This design was run with a modified .lib file in place of the original IHP SG13G2 PDK's. Gate delays, capacitances and power were changed (see the excerpt below), so these are not the results of the original IHP SG13G2. The PDK's .lef, .gds and wire RC files are unchanged.

[config.mk]
export PLATFORM = ihp-sg13g2
export DESIGN_NAME = adpll_lock_detect
export DESIGN_NICKNAME = d
export VERILOG_FILES = /design/src/rtl/adpll_lock_detect.sv
export SDC_FILE = /design/constraint.sdc
export NUM_CORES = 1
export LEC_CHECK = 0
export ABC_CLOCK_PERIOD_IN_PS = 2330
export BUFFER_PORTS_ARGS = -buffer_cell sg13g2_buf_2
export CAP_MARGIN = 10
export CORE_AREA = 18 18 108 111
export DETAILED_ROUTE_END_ITERATION = 7
export DIE_AREA = 0 0 126 129
export GPL_TIMING_DRIVEN = 0
export LIB_FILES = /design/modified/sg13g2_stdcell_typ_1p20V_25C.lib
export PLACE_DENSITY_LB_ADDON = 0.15
export SYNTH_ARGS = -nofsm -noshare
export SYNTH_HDL_FRONTEND = slang
export SYNTH_SLANG_ARGS = --single-unit
[constraint.sdc]
create_clock -name clk -period 2.33 [get_ports clk]
set_clock_uncertainty 0.1 [all_clocks]
set_input_delay 0.3495 -clock clk [delete_from_list [all_inputs] [get_ports clk]]
set_output_delay 0.3495 -clock clk [all_outputs]
set_load 0.02 [all_outputs]
[src/rtl/adpll_lock_detect.sv]
// ADPLL lock detector: counts synchronised reference and feedback edges per window and
// watches the filter magnitude. Lock is declared after LOCK_WINS consecutive good windows.
// state | meaning: IDLE disabled, counters held | ACQUIRE counting good windows | LOCKED lock asserted
module adpll_lock_detect #(
    parameter int WIN_EDGES = 32,
    parameter int FREQ_TOL  = 1,
    parameter int PHASE_TOL = 4,
    parameter int LOCK_WINS = 4,
    parameter int TIMEOUT   = 255,
    parameter int CNT_W     = 8
) (
    input  logic             clk,
    input  logic             rst,
    input  logic             en,
    input  logic             clk_ref,
    input  logic             fb_clk,
    input  logic [4:0]       dout,
    input  logic             sign,
    output logic             lock,
    output logic             lock_lost,
    output logic [CNT_W-1:0] freq_err,
    output logic [1:0]       state
);
    localparam int DW     = CNT_W + 2;
    localparam int WD_W   = $clog2(TIMEOUT + 1);
    localparam int GOOD_W = $clog2(LOCK_WINS + 1);

    localparam logic [CNT_W-1:0]     REF_LAST  = CNT_W'(WIN_EDGES - 1);
    localparam logic [CNT_W-1:0]     FB_MAX    = {CNT_W{1'b1}};
    localparam logic [WD_W-1:0]      WD_LAST   = WD_W'(TIMEOUT - 1);
    localparam logic [GOOD_W-1:0]    GOOD_LAST = GOOD_W'(LOCK_WINS - 1);
    localparam logic signed [DW-1:0] WIN_S     = DW'(WIN_EDGES);
    localparam logic signed [DW-1:0] TOL_S     = DW'(FREQ_TOL);
    localparam logic signed [DW-1:0] ERR_MAX   = DW'(2 ** (CNT_W - 1) - 1);
    localparam logic signed [DW-1:0] ERR_MIN   = DW'(-(2 ** (CNT_W - 1)));
    localparam logic [CNT_W-1:0]     ERR_NEG   = {1'b1, {(CNT_W - 1){1'b0}}};

    typedef enum logic [1:0] {
        IDLE    = 2'b00,
        ACQUIRE = 2'b01,
        LOCKED  = 2'b10
    } state_t;

    state_t st;

    logic ref_s1, ref_s2, ref_d;
    logic fb_s1, fb_s2, fb_d;
    logic ref_rise, fb_rise;

    logic [CNT_W-1:0]  ref_cnt, fb_cnt, fb_final;
    logic [WD_W-1:0]   wd;
    logic [GOOD_W-1:0] good_cnt;
    logic              phase_bad, phase_final;

    logic signed [DW-1:0] diff, diff_abs;
    logic [CNT_W-1:0]     err_sat;
    logic                 win_close, wd_expire, any_close, close_good;

    logic unused_sign;
    assign unused_sign = sign;

    assign ref_rise = ref_s2 & ~ref_d;
    assign fb_rise  = fb_s2 & ~fb_d;

    // Values as they stand including this cycle, so a close cycle sees its own edge and dout.
    assign fb_final    = (fb_rise && fb_cnt != FB_MAX) ? fb_cnt + CNT_W'(1) : fb_cnt;
    assign phase_final = phase_bad | (dout > 5'(PHASE_TOL));
    assign diff        = $signed({2'b00, fb_final}) - WIN_S;
    assign diff_abs    = diff[DW-1] ? -diff : diff;

    always_comb begin
        err_sat = diff[CNT_W-1:0];
        if (diff > ERR_MAX)
            err_sat = ERR_MAX[CNT_W-1:0];
        else if (diff < ERR_MIN)
            err_sat = ERR_MIN[CNT_W-1:0];
    end

    assign win_close  = ref_rise && (ref_cnt == REF_LAST);
    assign wd_expire  = !ref_rise && (wd == WD_LAST);
    assign any_close  = win_close || wd_expire;
    assign close_good = win_close && (diff_abs <= TOL_S) && !phase_final && (fb_final != FB_MAX);

    assign state = st;

    always_ff @(posedge clk) begin
        if (rst) begin
            st        <= IDLE;
            ref_s1    <= 1'b0;
            ref_s2    <= 1'b0;
            ref_d     <= 1'b0;
            fb_s1     <= 1'b0;
            fb_s2     <= 1'b0;
            fb_d      <= 1'b0;
            ref_cnt   <= '0;
            fb_cnt    <= '0;
            wd        <= '0;
            good_cnt  <= '0;
            phase_bad <= 1'b0;
            freq_err  <= '0;
            lock      <= 1'b0;
            lock_lost <= 1'b0;
        end else begin
            ref_s1    <= clk_ref;
            ref_s2    <= ref_s1;
            ref_d     <= ref_s2;
            fb_s1     <= fb_clk;
            fb_s2     <= fb_s1;
            fb_d      <= fb_s2;
            lock_lost <= 1'b0;

            if (!en || st == IDLE) begin
                st        <= en ? ACQUIRE : IDLE;
                lock      <= 1'b0;
                ref_cnt   <= '0;
                fb_cnt    <= '0;
                wd        <= '0;
                good_cnt  <= '0;
                phase_bad <= 1'b0;
            end else if (any_close) begin
                ref_cnt   <= '0;
                fb_cnt    <= '0;
                wd        <= '0;
                phase_bad <= 1'b0;
                freq_err  <= win_close ? err_sat : ERR_NEG;
                if (close_good) begin
                    if (st == ACQUIRE) begin
                        if (good_cnt == GOOD_LAST) begin
                            st       <= LOCKED;
                            lock     <= 1'b1;
                            good_cnt <= '0;
                        end else begin
                            good_cnt <= good_cnt + GOOD_W'(1);
                        end
                    end
                end else begin
                    good_cnt <= '0;
                    if (st == LOCKED) begin
                        st        <= ACQUIRE;
                        lock      <= 1'b0;
                        lock_lost <= 1'b1;
                    end
                end
            end else begin
                if (ref_rise)
                    ref_cnt <= ref_cnt + CNT_W'(1);
                fb_cnt    <= fb_final;
                phase_bad <= phase_final;
                wd        <= ref_rise ? '0 : wd + WD_W'(1);
            end
        end
    end
endmodule

[ihp-sg13g2_excerpts/config.mk]
# Excerpt of ihp-sg13g2/config.mk
# The design's config.mk overrides what is set with ?=.
export DONT_USE_CELLS += \
sg13g2_lgcp_1 \
sg13g2_sighold \
sg13g2_slgcp_1 \
sg13g2_dfrbp_2
export IO_PLACER_V ?= Metal2
export IO_PLACER_H ?= Metal3
export MIN_ROUTING_LAYER    ?= Metal2
export MAX_ROUTING_LAYER    ?= Metal5
[ihp-sg13g2_excerpts/tech.lef]
# Excerpt of ihp-sg13g2/lef/sg13g2_tech.lef
LAYER Metal2
  TYPE ROUTING ;
  DIRECTION VERTICAL ;
  PITCH 0.48 ;
  WIDTH 0.20 ;
END Metal2
LAYER Metal3
  TYPE ROUTING ;
  DIRECTION HORIZONTAL ;
  PITCH 0.42 ;
  WIDTH 0.20 ;
END Metal3
LAYER Metal4
  TYPE ROUTING ;
  DIRECTION VERTICAL ;
  PITCH 0.48 ;
  WIDTH 0.20 ;
END Metal4
LAYER Metal5
  TYPE ROUTING ;
  DIRECTION HORIZONTAL ;
  PITCH 0.42 ;
  WIDTH 0.20 ;
END Metal5
# Excerpt of ihp-sg13g2/lef/sg13g2_stdcell.lef
SITE CoreSite
  CLASS CORE ;
  SIZE 0.48 BY 3.78 ;
END CoreSite
[ihp-sg13g2_excerpts/setRC.tcl]
# Excerpt of ihp-sg13g2/setRC.tcl
# Resistance in kohm and capacitance in pF, per um of wire. Final timing uses extracted values instead.
set_layer_rc -layer Metal2 -resistance 2.53519E-03 -capacitance 1.69121E-04
set_layer_rc -layer Metal3 -resistance 1.54329E-03 -capacitance 1.82832E-04
set_layer_rc -layer Metal4 -resistance 6.31424E-04 -capacitance 1.66454E-04
set_layer_rc -layer Metal5 -resistance 6.84051E-04 -capacitance 8.57431E-05
set_wire_rc -signal -resistance 2.07259E-03 -capacitance 1.73072E-04
set_wire_rc -clock -resistance 2.48603E-03 -capacitance 1.44812E-04
[ihp-sg13g2_excerpts/modified/cells.lib]
/* modified .lib: these are not the original PDK's values */
/* An excerpt, not the whole library; the values are the modified ones that the flow read. It holds,
   for a selection of cell families, the type with the most instances after synthesis of run 1. Some
   cells of the worst setup path after synthesis of run 1 are included. Some of that path's arcs
   have their delay table, with only the index points near the path's slews and loads. Of an arc's
   conditions, only those that set its delay on the path are kept. The other tables are samples, cut
   to their first index points. Everything else is left out. */
/* /design/modified/sg13g2_stdcell_typ_1p20V_25C.lib (modified) */
library (sg13g2_stdcell_typ_1p20V_25C) {
  delay_model : table_lookup;
  capacitive_load_unit (1,pf);
  leakage_power_unit : "1pW";
  time_unit : "1ns";
  voltage_unit : "1V";
  input_threshold_pct_fall : 50;
  input_threshold_pct_rise : 50;
  nom_voltage : 1.2;
  output_threshold_pct_fall : 50;
  output_threshold_pct_rise : 50;
  slew_lower_threshold_pct_fall : 20;
  slew_lower_threshold_pct_rise : 20;
  slew_upper_threshold_pct_fall : 80;
  slew_upper_threshold_pct_rise : 80;
  power_lut_template (POWER_7x7ds1) {
    variable_1 : input_transition_time;
    variable_2 : total_output_net_capacitance;
  }
  lu_table_template (TIMING_DELAY_7x7ds1) {
    variable_1 : input_net_transition;
    variable_2 : total_output_net_capacitance;
  }
  power_lut_template (passive_POWER_7x1ds1) {
    variable_1 : input_transition_time;
  }
  cell (sg13g2_a21oi_1) {
    area : 9.072;
    cell_leakage_power : 52.6594;
    pin (Y) {
      direction : "output";
      function : "!((A1*A2)+B1)";
    }
    pin (A1) {
      direction : "input";
      capacitance : 0.00337559;
      rise_capacitance : 0.00334423;
      fall_capacitance : 0.00340695;
    }
    pin (A2) {
      direction : "input";
      capacitance : 0.00341543;
      rise_capacitance : 0.00346732;
      fall_capacitance : 0.00336354;
    }
    pin (B1) {
      direction : "input";
      capacitance : 0.00322368;
      rise_capacitance : 0.00330266;
      fall_capacitance : 0.00314472;
    }
  }
  cell (sg13g2_a221oi_1) {
    area : 14.5152;
    pin (Y) {
      direction : "output";
      function : "!((A1*A2)+(B1*B2)+C1)";
      timing () {
        related_pin : "B2";
        timing_sense : negative_unate;
        timing_type : combinational;
        when : "(A1 * !A2 * B1 * !C1)";
        cell_rise (TIMING_DELAY_7x7ds1) {
          index_1 ("0.0966, 0.174");
          index_2 ("0.001, 0.0234, 0.039");
          values ( \
            "0.164883, 0.408484, 0.574963", \
            "0.190562, 0.440853, 0.607534" \
          );
        }
      }
    }
    pin (A1) {
      direction : "input";
      capacitance : 0.00332254;
      rise_capacitance : 0.0032942;
      fall_capacitance : 0.00335087;
    }
    pin (A2) {
      direction : "input";
      capacitance : 0.00336277;
      rise_capacitance : 0.00341685;
      fall_capacitance : 0.00330869;
    }
    pin (B1) {
      direction : "input";
      capacitance : 0.00327547;
      rise_capacitance : 0.00326616;
      fall_capacitance : 0.00328479;
    }
    pin (B2) {
      direction : "input";
      capacitance : 0.00338306;
      rise_capacitance : 0.00345548;
      fall_capacitance : 0.00331065;
    }
    pin (C1) {
      direction : "input";
      capacitance : 0.00319861;
      rise_capacitance : 0.00328537;
      fall_capacitance : 0.00311184;
    }
  }
  cell (sg13g2_and2_1) {
    area : 9.072;
    cell_leakage_power : 83.9421;
    pin (X) {
      direction : "output";
      function : "(A*B)";
    }
    pin (A) {
      direction : "input";
      capacitance : 0.00294937;
      rise_capacitance : 0.00295147;
      fall_capacitance : 0.00294726;
    }
    pin (B) {
      direction : "input";
      capacitance : 0.0029419;
      rise_capacitance : 0.00300382;
      fall_capacitance : 0.00287998;
    }
  }
  cell (sg13g2_and3_1) {
    area : 12.7008;
    pin (X) {
      direction : "output";
      function : "(A*B*C)";
      timing () {
        related_pin : "C";
        timing_sense : positive_unate;
        timing_type : combinational;
        cell_rise (TIMING_DELAY_7x7ds1) {
          index_1 ("0.0186, 0.0966, 0.174");
          index_2 ("0.001, 0.0234, 0.039");
          values ( \
            "0.106055, 0.183674, 0.229103", \
            "0.13596, 0.214251, 0.25958", \
            "0.157362, 0.237155, 0.282743" \
          );
        }
      }
    }
    pin (A) {
      direction : "input";
      capacitance : 0.00294144;
      rise_capacitance : 0.00293318;
      fall_capacitance : 0.00294968;
    }
    pin (B) {
      direction : "input";
      capacitance : 0.00291672;
      rise_capacitance : 0.00296557;
      fall_capacitance : 0.00286786;
    }
    pin (C) {
      direction : "input";
      capacitance : 0.00292608;
      rise_capacitance : 0.00298887;
      fall_capacitance : 0.00286329;
    }
  }
  cell (sg13g2_buf_1) {
    area : 7.2576;
    cell_leakage_power : 50.7458;
    pin (X) {
      direction : "output";
      function : "A";
      timing () {
        related_pin : "A";
        timing_sense : positive_unate;
        timing_type : combinational;
        cell_rise (TIMING_DELAY_7x7ds1) {
          index_1 ("0.0186, 0.0966, 0.174");
          index_2 ("0.001, 0.0234, 0.039");
          values ( \
            "0.0482099, 0.111856, 0.154124", \
            "0.0804851, 0.144751, 0.187089", \
            "0.100674, 0.165656, 0.207913" \
          );
        }
      }
    }
    pin (A) {
      direction : "input";
      capacitance : 0.00287451;
      rise_capacitance : 0.00291177;
      fall_capacitance : 0.00283724;
    }
  }
  cell (sg13g2_dfrbpq_1) {
    area : 48.9888;
    cell_leakage_power : 260.363;
    pin (Q) {
      direction : "output";
      function : "IQ";
      timing () {
        related_pin : "CLK";
        timing_sense : non_unate;
        timing_type : rising_edge;
        cell_rise (TIMING_DELAY_7x7ds1) {
          index_1 ("0.0186, 0.0966, 0.174");
          index_2 ("0.0234, 0.039");
          values ( \
            "0.210478, 0.251628", \
            "0.246717, 0.287977", \
            "0.270987, 0.312237" \
          );
        }
      }
    }
    pin (CLK) {
      direction : "input";
      capacitance : 0.00362828;
      rise_capacitance : 0.00388985;
      fall_capacitance : 0.00332312;
      internal_power () {
        rise_power (passive_POWER_7x1ds1) {
          index_1 ("0.0186, 0.0966, 0.174");
          values ( \
            "0.0146922, 0.0141785, 0.0142136" \
          );
        }
      }
    }
    pin (D) {
      direction : "input";
      capacitance : 0.0018597;
      rise_capacitance : 0.00184648;
      fall_capacitance : 0.00187293;
    }
    pin (RESET_B) {
      direction : "input";
      capacitance : 0.00666352;
      rise_capacitance : 0.00667653;
      fall_capacitance : 0.00665268;
    }
    ff (IQ,IQN) {
      clear : "RESET_B'";
      clocked_on : "CLK";
      next_state : "D";
    }
  }
  cell (sg13g2_inv_1) {
    area : 5.4432;
    cell_leakage_power : 25.2013;
    pin (Y) {
      direction : "output";
      function : "!(A)";
      timing () {
        related_pin : "A";
        timing_sense : negative_unate;
        timing_type : combinational;
        cell_rise (TIMING_DELAY_7x7ds1) {
          index_1 ("0.0186, 0.0966, 0.174");
          index_2 ("0.001, 0.0234");
          values ( \
            "0.024472, 0.101027", \
            "0.0474017, 0.151581", \
            "0.0588566, 0.191626" \
          );
        }
      }
    }
    pin (A) {
      direction : "input";
      capacitance : 0.00249468;
      rise_capacitance : 0.0025397;
      fall_capacitance : 0.00244967;
    }
  }
  cell (sg13g2_mux2_2) {
    area : 19.9584;
    cell_leakage_power : 219.597;
    pin (X) {
      direction : "output";
      function : "(!S*A0)+(S*A1)";
      timing () {
        related_pin : "S";
        timing_sense : negative_unate;
        timing_type : combinational;
        when : "(A0 * !A1)";
        cell_fall (TIMING_DELAY_7x7ds1) {
          index_1 ("0.174, 0.3294");
          index_2 ("0.001, 0.0468");
          values ( \
            "0.341252, 0.466309", \
            "0.389973, 0.51496" \
          );
        }
      }
    }
    pin (A0) {
      direction : "input";
      capacitance : 0.00324333;
      rise_capacitance : 0.00328951;
      fall_capacitance : 0.00319714;
    }
    pin (A1) {
      direction : "input";
      capacitance : 0.00336407;
      rise_capacitance : 0.00341041;
      fall_capacitance : 0.00331772;
    }
    pin (S) {
      direction : "input";
      capacitance : 0.00589935;
      rise_capacitance : 0.00595366;
      fall_capacitance : 0.00584503;
    }
  }
  cell (sg13g2_nand3_1) {
    area : 9.072;
    cell_leakage_power : 51.439;
    pin (Y) {
      direction : "output";
      function : "!(A*B*C)";
      timing () {
        related_pin : "C";
        timing_sense : negative_unate;
        timing_type : combinational;
        cell_fall (TIMING_DELAY_7x7ds1) {
          index_1 ("0.0186, 0.0966");
          index_2 ("0.001, 0.0234");
          values ( \
            "0.0851551, 0.286844", \
            "0.12351, 0.333407" \
          );
        }
      }
      internal_power () {
        related_pin : "C";
        rise_power (POWER_7x7ds1) {
          index_1 ("0.0186, 0.0966, 0.174");
          index_2 ("0.001, 0.0234, 0.039");
          values ( \
            "0.00239822, 0.00241038, 0.00236998", \
            "0.00218173, 0.00230158, 0.00229566", \
            "0.00224279, 0.00224406, 0.00227648" \
          );
        }
      }
    }
    pin (A) {
      direction : "input";
      capacitance : 0.00267819;
      rise_capacitance : 0.00271164;
      fall_capacitance : 0.00264473;
    }
    pin (B) {
      direction : "input";
      capacitance : 0.00279883;
      rise_capacitance : 0.00289687;
      fall_capacitance : 0.00270079;
    }
    pin (C) {
      direction : "input";
      capacitance : 0.00277063;
      rise_capacitance : 0.00288323;
      fall_capacitance : 0.00265802;
    }
  }
  cell (sg13g2_nor2_1) {
    area : 7.2576;
    cell_leakage_power : 34.8279;
    pin (Y) {
      direction : "output";
      function : "!(A+B)";
      internal_power () {
        related_pin : "B";
        rise_power (POWER_7x7ds1) {
          index_1 ("0.0186, 0.0966");
          index_2 ("0.001, 0.0234, 0.039");
          values ( \
            "0.00382171, 0.00453653, 0.00454082", \
            "0.00367899, 0.00410317, 0.00416394" \
          );
        }
      }
    }
    pin (A) {
      direction : "input";
      capacitance : 0.00370963;
      rise_capacitance : 0.00367486;
      fall_capacitance : 0.0037444;
    }
    pin (B) {
      direction : "input";
      capacitance : 0.00356125;
      rise_capacitance : 0.00365118;
      fall_capacitance : 0.00347131;
    }
  }
  cell (sg13g2_nor4_2) {
    area : 21.7728;
    pin (Y) {
      direction : "output";
      function : "!(A+B+C+D)";
      timing () {
        related_pin : "B";
        timing_sense : negative_unate;
        timing_type : combinational;
        cell_rise (TIMING_DELAY_7x7ds1) {
          index_1 ("0.0186, 0.0966");
          index_2 ("0.001, 0.0468, 0.078");
          values ( \
            "0.122362, 0.43839, 0.650581", \
            "0.151538, 0.469094, 0.68171" \
          );
        }
      }
    }
    pin (A) {
      direction : "input";
      capacitance : 0.00702583;
      rise_capacitance : 0.00694467;
      fall_capacitance : 0.00710699;
    }
    pin (B) {
      direction : "input";
      capacitance : 0.00697494;
      rise_capacitance : 0.00695377;
      fall_capacitance : 0.00699609;
    }
    pin (C) {
      direction : "input";
      capacitance : 0.00691991;
      rise_capacitance : 0.00695418;
      fall_capacitance : 0.00688564;
    }
    pin (D) {
      direction : "input";
      capacitance : 0.00675144;
      rise_capacitance : 0.00697679;
      fall_capacitance : 0.0065261;
    }
  }
  cell (sg13g2_o21ai_1) {
    area : 9.072;
    cell_leakage_power : 102.578;
    pin (Y) {
      direction : "output";
      function : "!((A1+A2)*B1)";
      timing () {
        related_pin : "A1";
        timing_sense : negative_unate;
        timing_type : combinational;
        cell_rise (TIMING_DELAY_7x7ds1) {
          index_1 ("0.0186, 0.0966, 0.174");
          index_2 ("0.001, 0.0234");
          values ( \
            "0.106946, 0.357803", \
            "0.152557, 0.409651", \
            "0.182214, 0.454024" \
          );
        }
      }
    }
    pin (A1) {
      direction : "input";
      capacitance : 0.0032704;
      rise_capacitance : 0.00336025;
      fall_capacitance : 0.00318055;
    }
    pin (A2) {
      direction : "input";
      capacitance : 0.00324038;
      rise_capacitance : 0.00342171;
      fall_capacitance : 0.00305905;
    }
    pin (B1) {
      direction : "input";
      capacitance : 0.00311334;
      rise_capacitance : 0.00320063;
      fall_capacitance : 0.00302605;
    }
  }
  cell (sg13g2_or2_1) {
    area : 9.072;
    cell_leakage_power : 80.4265;
    pin (X) {
      direction : "output";
      function : "(A+B)";
      timing () {
        related_pin : "A";
        timing_sense : positive_unate;
        timing_type : combinational;
        cell_rise (TIMING_DELAY_7x7ds1) {
          index_1 ("0.0186, 0.0966");
          index_2 ("0.001, 0.0234");
          values ( \
            "0.079477, 0.172501", \
            "0.131878, 0.225639" \
          );
        }
      }
    }
    pin (A) {
      direction : "input";
      capacitance : 0.00278969;
      rise_capacitance : 0.00277901;
      fall_capacitance : 0.00280035;
    }
    pin (B) {
      direction : "input";
      capacitance : 0.00259575;
      rise_capacitance : 0.00265432;
      fall_capacitance : 0.00253716;
    }
  }
  cell (sg13g2_tiehi) {
    area : 7.2576;
    cell_leakage_power : 23.2264;
    pin (L_HI) {
      direction : "output";
      function : "1";
    }
  }
  cell (sg13g2_xnor2_1) {
    area : 14.5152;
    cell_leakage_power : 91.5405;
    pin (Y) {
      direction : "output";
      function : "!(A^B)";
      timing () {
        related_pin : "A";
        timing_sense : non_unate;
        timing_type : combinational;
        cell_rise (TIMING_DELAY_7x7ds1) {
          index_1 ("0.0186, 0.0966");
          index_2 ("0.001, 0.0234, 0.039");
          values ( \
            "0.0603797, 0.206921, 0.306745", \
            "0.090951, 0.242627, 0.342856" \
          );
        }
      }
    }
    pin (A) {
      direction : "input";
      capacitance : 0.00522826;
      rise_capacitance : 0.00525913;
      fall_capacitance : 0.0051974;
    }
    pin (B) {
      direction : "input";
      capacitance : 0.00473213;
      rise_capacitance : 0.00475194;
      fall_capacitance : 0.00471232;
    }
  }
}
The following results are with the modified .lib, not the original.
Cells and area after synthesis of run 1, for the excerpt's cell types
{"cell_type": "dfrbpq_1", "count": 46, "total_area_um2": 2253.5}
{"cell_type": "nor2_1", "count": 37, "total_area_um2": 268.5}
{"cell_type": "nand3_1", "count": 23, "total_area_um2": 208.7}
{"cell_type": "o21ai_1", "count": 14, "total_area_um2": 127.0}
{"cell_type": "a21oi_1", "count": 13, "total_area_um2": 117.9}
{"cell_type": "xnor2_1", "count": 12, "total_area_um2": 174.2}
{"cell_type": "inv_1", "count": 9, "total_area_um2": 49.0}
{"cell_type": "and2_1", "count": 8, "total_area_um2": 72.6}
{"cell_type": "and3_1", "count": 6, "total_area_um2": 76.2}
{"cell_type": "buf_1", "count": 4, "total_area_um2": 29.0}
{"cell_type": "or2_1", "count": 3, "total_area_um2": 27.2}
{"cell_type": "nor4_2", "count": 2, "total_area_um2": 43.5}
{"cell_type": "a221oi_1", "count": 2, "total_area_um2": 29.0}
{"cell_type": "mux2_2", "count": 1, "total_area_um2": 20.0}
{"cell_type": "tiehi", "count": 1, "total_area_um2": 7.3}
{"cell_type": "other types (15)", "count": 77, "total_area_um2": 763.7}
{"cell_type": "all cells", "count": 258, "total_area_um2": 4267.3}

Cell delays on the worst setup path before layout of run 1
No wires, ideal clock.
{"block": "synth_launch", "kind": "register -> register", "launch_clock_arrival_ns": 0.0000}
{"cell_type": "dfrbpq_1", "pins": "CLK -> Q", "edge_in_out": "rise -> rise", "input_slew_ns": 0.0000, "load_pF": 0.0306, "arc_delay_ns": 0.2207}
{"cell_type": "and3_1", "pins": "C -> X", "edge_in_out": "rise -> rise", "input_slew_ns": 0.1252, "load_pF": 0.0088, "arc_delay_ns": 0.1712}
{"cell_type": "nand3_1", "pins": "C -> Y", "edge_in_out": "rise -> fall", "input_slew_ns": 0.0565, "load_pF": 0.0062, "arc_delay_ns": 0.1515}
{"cell_type": "a221oi_1", "pins": "B2 -> Y", "edge_in_out": "fall -> rise", "input_slew_ns": 0.1226, "load_pF": 0.0060, "arc_delay_ns": 0.2279}
{"cell_type": "mux2_2", "pins": "S -> X", "edge_in_out": "rise -> fall", "input_slew_ns": 0.1797, "load_pF": 0.0247, "arc_delay_ns": 0.4078}
{"cell_type": "and2_1", "pins": "A -> X", "edge_in_out": "fall -> fall", "input_slew_ns": 0.1101, "load_pF": 0.0070, "arc_delay_ns": 0.1123}
{"cell_type": "nor4_2", "pins": "B -> Y", "edge_in_out": "fall -> rise", "input_slew_ns": 0.0358, "load_pF": 0.0018, "arc_delay_ns": 0.1347}
{"block": "synth_capture", "arrival_time_ns": 1.4259, "required_ns": 2.0938, "slack_ns": 0.6678}

The following results are with the modified .lib, not the original.
==> results of run 1 <==
-- kinds of logic (layout without fill, tap and decap cells) --
group / after synthesis / in the layout
buf+inv: 14 / 52
mux: 1 / 1
flops: 46 / 46
other cells: 1 / 46
simple gates: 141 / 141
compound gates: 36 / 36
xor+xnor: 19 / 19
-- metrics by stage --
stage | power (mW) | hold WS, ns | utilization (%) | instances
2_1_floorplan | 1.48 | 0.150 | - | 303
3_3_place_gp | 1.49 | 0.152 | 58.6 | 323
3_5_place_dp | 1.49 | 0.153 | 59.3 | 330
4_1_cts | 1.96 | 0.131 | 61.1 | 341
5_1_grt | 1.99 | 0.120 | 61.1 | 341
6_report | 1.95 | 0.140 | 61.1 | 341
-- layout by cell type (no fill, tap or decap), types with 3 or more instances in the layout --
cell,n
a21o_1,3
a21oi_1,13
a22oi_1,4
and2_1,8
and3_1,6
buf_1,11
buf_2,22
buf_4,10
dfrbpq_1,46
inv_1,9
nand2_1,20
nand2b_1,6
nand3_1,23
nand4_1,5
nor2_1,37
nor2b_1,8
nor3_1,12
nor4_1,4
o21ai_1,14
or2_1,3
tiehi,46
xnor2_1,12
xor2_1,7
-- sequential cells by signal, summed over array words and instances (netlist names) --
register and cells:
freq_err 8, good_cnt 3, fb_s2 1, fb_d 1
fb_s1 1, ref_cnt 8, wd 8, ref_s1 1
fb_cnt 8, ref_s2 1, lock_lost 1, lock 1
ref_d 1, phase_bad 1, state 2
-- critical path, stage by stage (launching register included) --
cell	delay, ns
dfrbpq_1	0.25
and3_1	0.19
nand3_1	0.31
o21ai_1	0.26
mux2_2	0.28
buf_1	0.16
nand4_1	0.20
nand3_1	0.11
-- final cells by class --
type	count	area (um2)	area share, %
flip-flops and latches	46	2250	45.3
multi-input cells	197	1910	38.5
tie cells	46	334	6.71
repair buffers	27	232	4.67
clock buffers	11	149	2.99
inverters	9	49.0	0.985
plain buffers	5	43.5	0.875
-- worst max-delay path by stage --
stage | from | end | slack (ns) | cells after the start
after floorplan | fb_cnt[7] | lock_lost | 0.67 | 6
after global placement | en | phase_bad | 0.34 | 6
after detailed placement | en | phase_bad | 0.22 | 7
after CTS | state[0] | phase_bad | 0.32 | 6
after global routing | state[0] | phase_bad | 0.15 | 6
final | fb_cnt[3] | good_cnt[0] | 0.32 | 7
-- power by group --
part / internal, mW / total (mW) / switching [mW]
registers: 1.42 / 1.43 / 0.00262
logic: 0.0216 / 0.0487 / 0.0271
clock network: 0.269 / 0.474 / 0.205
total: 1.71 / 1.95 / 0.235
-- routing by layer --
metal   wire length [um]  vias up
Metal5                 0        -
Metal4               102        0
Metal3              2840       19
Metal2              3790      825
Metal1                 -     1038
==> impl_metrics.env, run 1 <==
export IMPL_grt_pass1_vias=1877
export IMPL_worst_slew_pin_slew_ns=0.443
export IMPL_drive_gt1_share_pct=11.4
export IMPL_syn_to_final_growth_pct=16.6
export IMPL_hp_start="rst"
export IMPL_power_leakage_nw=92.0
export IMPL_ant_nets=0
export IMPL_arrival_ns=2.02
export IMPL_yosys_warnings=1
export IMPL_period_share_pct=86.2
export IMPL_place_congestion=0.467
export IMPL_hp_class="in -> reg"
export IMPL_fin_nets=352
export IMPL_drv_fanout=0
export IMPL_path_max_fanout=8
export IMPL_first_pass_iters=4
export IMPL_ios=23
export IMPL_hold_viol_final=0
export IMPL_setup_tns_ns=0
export IMPL_dieHeight_um=129
export IMPL_worst_ep_required_time_ns=2.34
export IMPL_grt_usage_pct=6.19
export IMPL_synth_top_area_cell="dfrbpq_1"
export IMPL_use_metal2_pct=16.5
export IMPL_ir_drop_mv=2.36
export IMPL_grt_pass1_wl_mm=11.1
export IMPL_cts_resized=0
export IMPL_ys_seq_elements=46
export IMPL_taps=0
export IMPL_fp_dieW_um=126
export IMPL_antenna_found_initial=0
export IMPL_reg2regPathDepth=7
export IMPL_grtUsagemetal4_pct=0
export IMPL_synthXorXnorAreaFrac_pct=6.46
export IMPL_post_cts_setup_buffers=0
export IMPL_wire_per_inst_um=19.7
export IMPL_grt_ovfl_total=0
export IMPL_synth_area_leaders="dfrbpq_1 (53%), nor2_1 (6.3%), nand3_1 (4.9%), xnor2_1 (4.1%), nand2_1 (3.4%)"
export IMPL_cts_sinks=46
export IMPL_cts_hold_buf=0
export IMPL_syn_inst=258
export IMPL_fillCellCount=430
export IMPL_end_kind="register"
export IMPL_power_density_nw_per_um2=391
export IMPL_setup_viol=0
export IMPL_num_vias=1882
export IMPL_dp_hpwl_mm=5.24
export IMPL_cts_made_buffers=9
export IMPL_totalWireLength_mm=6.73
export IMPL_holdPathEnd="freq_err[3]"
export IMPL_dp_slack_ns=0.218
export IMPL_timing_reg2reg_setup_slack_ns=0.32
export IMPL_ys_flop_type="dfrbpq_1"
export IMPL_timing_rr_start="fb_cnt[3]"
export IMPL_start_kind="register"
export IMPL_antenna_cells=0
export IMPL_yosysUniqueCellTypes=30
export IMPL_fin_ws_ns=0.322
export IMPL_status="finished, final reports clean"
export IMPL_slew_viol_final=0
export IMPL_die_area_um2=16300
export IMPL_min_path_cells=2
export IMPL_worstSkewPairLatency_ns=0.24
export IMPL_cts_root_buf="buf_4"
export IMPL_min_period_ns=2.01
export IMPL_synth_top_area_share_pct=52.8
export IMPL_maxCapViolations=0
export IMPL_final_area_um2=4980
export IMPL_rsz0062_at_grt="false"
export IMPL_top_usage_layer="Metal2"
export IMPL_grt_max_degree=9
export IMPL_cts_tree="built"
export IMPL_placed_cell_area_um2=4830
export IMPL_ys_seq_area_share_pct=52.8
export IMPL_yosys_area_share_simple_pct=29.6
export IMPL_synth_avg_cell_area_um2=16.5
export IMPL_drc=0
export IMPL_fp_row_count=24
export IMPL_synth_comb_area_leader="simple AND/OR/NAND/NOR gates"
export IMPL_use_metal3_pct=9.27
export IMPL_vias_per_cell=5.52
export IMPL_core_area_um2=8140
export IMPL_cts_htree_levels=3
export IMPL_synth_area_um2=4270
export IMPL_muxShareOfSynthArea_pct=0.468
export IMPL_synth_most_common_cell="dfrbpq_1"
export IMPL_drt_iter0_drc=71
export IMPL_cts_clk_slew_worst_paths_ns=0.05
export IMPL_cts_max_path_buffers=2
export IMPL_max_freq_mhz=498
export IMPL_synth_compound_area_share_pct=8.33
export IMPL_slew_headroom_pct=82.3
export IMPL_r2r_end="good_cnt[0]"
export IMPL_synth_top_cells_by_count="dfrbpq_1 (46), nor2_1 (37), nand3_1 (23), nand2_1 (20), o21ai_1 (14)"
export IMPL_worst_setup_path_type="reg -> reg"
export IMPL_start_util_pct=52.4
export IMPL_io_buffers=20
Note: power is estimated with default switching activity, not from simulation.
==> inputs of run 2 (changes only) <==
- ABC_CLOCK_PERIOD_IN_PS: 2330 -> 2000
- clock period: 2.33 -> 2 ns (I/O delays scaled with it)
The following results are with the modified .lib, not the original.
==> run 2 against run 1 <==
Effect of this change:
- fmax is 7.1% higher
- clock-buffer cell count stayed put
- worst hold slack worse by 0.050 ns
- cell area is 2.5% higher
- cell count is 3.2% higher
- sequential power is 16% higher
- critical path depth is 1 higher
- clock power is 16% higher
- wire length is 1.2% higher
- worst setup slack worse by 0.20 ns
- via count is 2.1% higher
- critical path type unchanged
==> impl_metrics.env, run 2 (synthesized netlist as in run 1, its figures left out) <==
export IMPL_cts_htree_levels=3
export IMPL_power_density_nw_per_um2=445
export IMPL_syn_to_final_growth_pct=19.5
export IMPL_total_power_mw=2.27
export IMPL_ant_nets=0
export IMPL_place_congestion=0.467
export IMPL_fin_ws_ns=0.126
export IMPL_grt_pass1_wl_mm=11.1
export IMPL_min_period_ns=1.87
export IMPL_mostFrequentLayoutCells="dfrbpq_1 (46), tiehi (46), nor2_1 (37)"
export IMPL_fin_nets=363
export IMPL_first_pass_iters=4
export IMPL_hold_viol_final=0
export IMPL_io_buffers=20
export IMPL_arrival_ns=1.88
export IMPL_period_share_pct=93.7
export IMPL_drc=0
export IMPL_cts_sinks=46
export IMPL_metal3WireLength_mm=2.86
export IMPL_path_max_fanout=8
export IMPL_num_vias=1921
export IMPL_maxCapViolations=0
export IMPL_slew_headroom_pct=83.9
export IMPL_slew_viol_final=0
export IMPL_path_cells="buf_2 > and3_1 > nand3_1 > a221oi_1 > mux2_2 > buf_2 > and2_1 > nor4_2"
export IMPL_vias_per_cell=5.46
export IMPL_final_area_um2=5100
export IMPL_fin_cells=352
export IMPL_core_area_um2=8140
export IMPL_dp_hpwl_mm=5.24
export IMPL_worstSkewPairLatency_ns=0.24
export IMPL_worst_slew_pin_slew_ns=0.404
export IMPL_hold_ws_ns=0.0902
export IMPL_drt_iter0_drc=126
export IMPL_cts_made_buffers=9
export IMPL_cts_max_path_buffers=2
export IMPL_worst_ep_required_time_ns=2.01
export IMPL_antenna_found_initial=0
export IMPL_wl_metal4_um=84
export IMPL_placed_cell_area_um2=4830
export IMPL_grt_max_degree=9
export IMPL_cts_root_buf="buf_4"
export IMPL_ir_drop_mv=2.72
export IMPL_wl_metal2_mm=3.87
export IMPL_hp_class="in -> reg"
export IMPL_ios=23
export IMPL_end_kind="register"
export IMPL_drv_fanout=0
export IMPL_antenna_cells=0
export IMPL_cts_hold_buf=0
export IMPL_grt_usage_pct=6.19
export IMPL_crit_family="simple AND/OR/NAND/NOR gates"
export IMPL_wire_per_inst_um=19.3
export IMPL_grt_pass1_vias=1876
export IMPL_status="finished, final reports clean"
export IMPL_start_util_pct=52.4
export IMPL_max_freq_mhz=533
export IMPL_place_inst=330
export IMPL_taps=0
export IMPL_fp_dieW_um=126
export IMPL_totalWireLength_mm=6.81
export IMPL_slowest_stage="mux2_2"
export IMPL_critPathBufInv=2
export IMPL_max_stage_delay_ns=0.39
export IMPL_dieHeight_um=129
export IMPL_cts_tree="built"
export IMPL_start_kind="register"
export IMPL_die_area_um2=16300
export IMPL_setup_viol=0
export IMPL_fp_row_count=24
export IMPL_dp_slack_ns=-0.0623
export IMPL_crit_top_cell="buf_2"
export IMPL_grt_ovfl_total=0
export IMPL_worst_setup_path_type="reg -> reg"
export IMPL_power_leakage_nw=89.9
export IMPL_cts_clk_slew_worst_paths_ns=0.05
export IMPL_drive_gt1_share_pct=13.9
==> run 2: cell types whose count changed in the layout (fill, tap and decap cells not counted), moves of 2 or more <==
cell,previous run,this run
buf_1,11,15
buf_2,22,28
nor3_1,12,10
nor3_2,0,2
==> run 2: layout make-up <==
class                      count  area (um2)
fill                         418        3040
clock buffer                  11         149
multi-input combinational    197        1940
buffer                         5        43.5
tie                           46         334
sequential                    46        2250
timing repair buffer          38         330
inverter                       9        49.0
==> run 2: path summary, 6_finish.rpt <==
check,to,slack [ns],cells past startpoint,start
worst max-delay path,lock_lost,0.13,8,fb_cnt[7]
worst min-delay path,freq_err[3],0.09,2,rst
worst max register to register,lock_lost,0.13,8,fb_cnt[7]
worst min register to register,fb_s2,0.16,1,fb_s1
==> run 2: layer usage <==
layer | vias to the layer above | GRT usage, % | part of all wire, %
Metal1 | 1063 | - | -
Metal4 | 0 | 0 | 1.2
Metal3 | 25 | 9.27 | 42
Metal2 | 833 | 16.5 | 57
Metal5 | - | 0 | 0
==> run 2: what timing repair did <==
action,in CTS,in global routing
setup buffers,0,11
gates cloned,0,0
pin swaps,1,6
setup endpoints to repair,1,22
gates resized for setup,0,6
==> run 2: per-stage QoR <==
step           setup TNS, ns  util [%]
2_1_floorplan              0         -
3_3_place_gp               0      58.6
3_5_place_dp          -0.200      59.3
4_1_cts                    0      61.1
5_1_grt              -0.0307      62.6
6_report                   0      62.6
==> run 2: where the power goes <==
| group | internal [mW] | switching [mW] |
|---|---|---|
| sequential | 1.66 | 0.00303 |
| combinational | 0.0268 | 0.0321 |
| clock | 0.313 | 0.239 |
| total | 2.00 | 0.274 |
==> inputs of run 3 (changes only) <==
- CELL_PAD_IN_SITES_DETAIL_PLACEMENT: unset -> 0
- CELL_PAD_IN_SITES_GLOBAL_PLACEMENT: unset -> 2
- CORE_AREA: 18 18 108 111 -> 18 18 124 127
- DIE_AREA: 0 0 126 129 -> 0 0 142 145
The following results are with the modified .lib, not the original.
==> run 3 against run 2 <==
Effect of this change:
- global-route usage down 0.96 points
- highest routed layer unchanged
- sequential power about the same
- utilization down 17 points
- critical endpoint unchanged
- critical path type unchanged
- non-clock buffer count down 2
- critical path depth unchanged
- total power up 0.33%
- cell area about the same
==> impl_metrics.env, run 3 (synthesized netlist as in run 1, its figures left out) <==
export IMPL_status="finished, final reports clean"
export IMPL_place_inst=330
export IMPL_arrival_ns=1.86
export IMPL_syn_to_final_growth_pct=19.5
export IMPL_totalWireLength_mm=7.09
export IMPL_min_period_ns=1.85
export IMPL_slew_viol_final=0
export IMPL_grt_pass1_wl_mm=12.0
export IMPL_cts_clk_slew_worst_paths_ns=0.05
export IMPL_cts_made_buffers=9
export IMPL_worst_slew_pin_slew_ns=0.443
export IMPL_hold_viol_final=0
export IMPL_hp_start="rst"
export IMPL_drv_fanout=0
export IMPL_maxCapViolations=0
export IMPL_drt_iter0_drc=186
export IMPL_die_area_um2=20600
export IMPL_wire_per_inst_um=20.3
export IMPL_cts_max_path_buffers=2
export IMPL_core_area_um2=11200
export IMPL_final_area_um2=5100
export IMPL_cts_tree="built"
export IMPL_io_buffers=20
export IMPL_fp_dieW_um=142
export IMPL_place_congestion=0.479
export IMPL_ios=23
export IMPL_top_layer="Metal4"
export IMPL_worst_ep_required_time_ns=2.01
export IMPL_cts_sinks=46
export IMPL_antenna_found_initial=0
export IMPL_first_pass_iters=4
export IMPL_power_density_nw_per_um2=447
export IMPL_ir_drop_mv=4.21
export IMPL_drive_gt1_share_pct=14.9
export IMPL_grt_usage_pct=5.22
export IMPL_end_kind="register"
export IMPL_vias_per_cell=5.48
export IMPL_dp_hpwl_mm=5.34
export IMPL_cts_root_buf="buf_4"
export IMPL_worst_setup_path_type="reg -> reg"
export IMPL_path_max_fanout=8
export IMPL_cts_htree_levels=3
export IMPL_fin_ws_ns=0.149
export IMPL_rsz0062_at_grt="true"
export IMPL_fp_row_count=28
export IMPL_layout_commonest_cell="tiehi"
export IMPL_period_share_pct=92.6
export IMPL_grt_ovfl_total=0
export IMPL_placed_cell_area_um2=4830
export IMPL_hp_class="in -> reg"
export IMPL_fillCellCount=701
export IMPL_mostFrequentLayoutCells="tiehi (46), dfrbpq_1 (43), nor2_1 (36)"
export IMPL_start_util_pct=38.2
export IMPL_start_kind="register"
export IMPL_slew_headroom_pct=82.3
export IMPL_metal3WireLength_mm=3.27
export IMPL_grt_pass1_vias=2085
export IMPL_fin_nets=361
export IMPL_hold_ws_ns=0.0802
export IMPL_num_vias=1917
export IMPL_antenna_cells=0
export IMPL_max_freq_mhz=540
export IMPL_drc=0
export IMPL_taps=0
export IMPL_fin_cells=350
export IMPL_ant_nets=0
export IMPL_grt_max_degree=9
export IMPL_total_power_mw=2.28
export IMPL_timing_rr_start="fb_cnt[7]"
export IMPL_wl_metal2_mm=3.78
export IMPL_timing_reg2reg_setup_slack_ns=0.15
export IMPL_power_leakage_nw=163
export IMPL_dieHeight_um=145
export IMPL_wl_metal4_um=33
export IMPL_worstSkewPairLatency_ns=0.25
export IMPL_dp_slack_ns=-0.00341
export IMPL_setup_viol=0
export IMPL_startpoint="fb_cnt[7]"
==> run 3: changes by cell type in the layout (fill, tap and decap cells not counted), sizes merged <==
cell | before | now
buf | 54 | 52
==> run 3: stage by stage <==
step                setup TNS, ns  utilization [%]
global route              -0.0283             45.6
floorplan                       0                -
global placement                0             42.7
finish                          0             45.6
CTS                             0             44.6
detailed placement       -0.00764             43.2
==> run 3: what timing repair did <==
item,4_1_cts,5_1_grt
pin swaps,1,5
resized for setup,0,14
setup endpoints to repair,4,22
hold buffers,0,0
setup buffers,1,8
==> run 3: routing by layer <==
layer   vias to the layer above  GRT usage (%)
Metal1                     1061              -
Metal2                      848           12.6
Metal3                        8           8.69
Metal4                        0              0
Metal5                        -              0
==> run 3: path summary, 6_finish.rpt <==
path	to	cells past startpoint
setup / recovery	lock_lost	8
hold / removal	freq_err[3]	2
hold reg to reg	fb_s2	1
setup reg to reg	lock_lost	8
==> run 3: worst max-delay path: stages, from the launching register on <==
cell and delay [ns]:
dfrbpq_2 0.19, buf_4 0.11, and3_1 0.16, nand3_1 0.16, a221oi_1 0.26, mux2_2 0.39, buf_4 0.11, and2_1 0.08
nor4_2 0.14
==> run 3: power breakdown <==
part / switching, mW / internal (mW)
clock: 0.247 / 0.313
sequential: 0.00301 / 1.66
combinational: 0.0315 / 0.0269
==> run 3: cell type report <==
cell class,instances,area (um2),area share [%]
flip-flops and latches,46,2260,44.3
plain buffers,5,43.5,0.854
multi-input cells,197,1950,38.2
repair buffers,36,316,6.19
inverters,9,49.0,0.961
clock buffers,11,149,2.92
tie cells,46,334,6.55
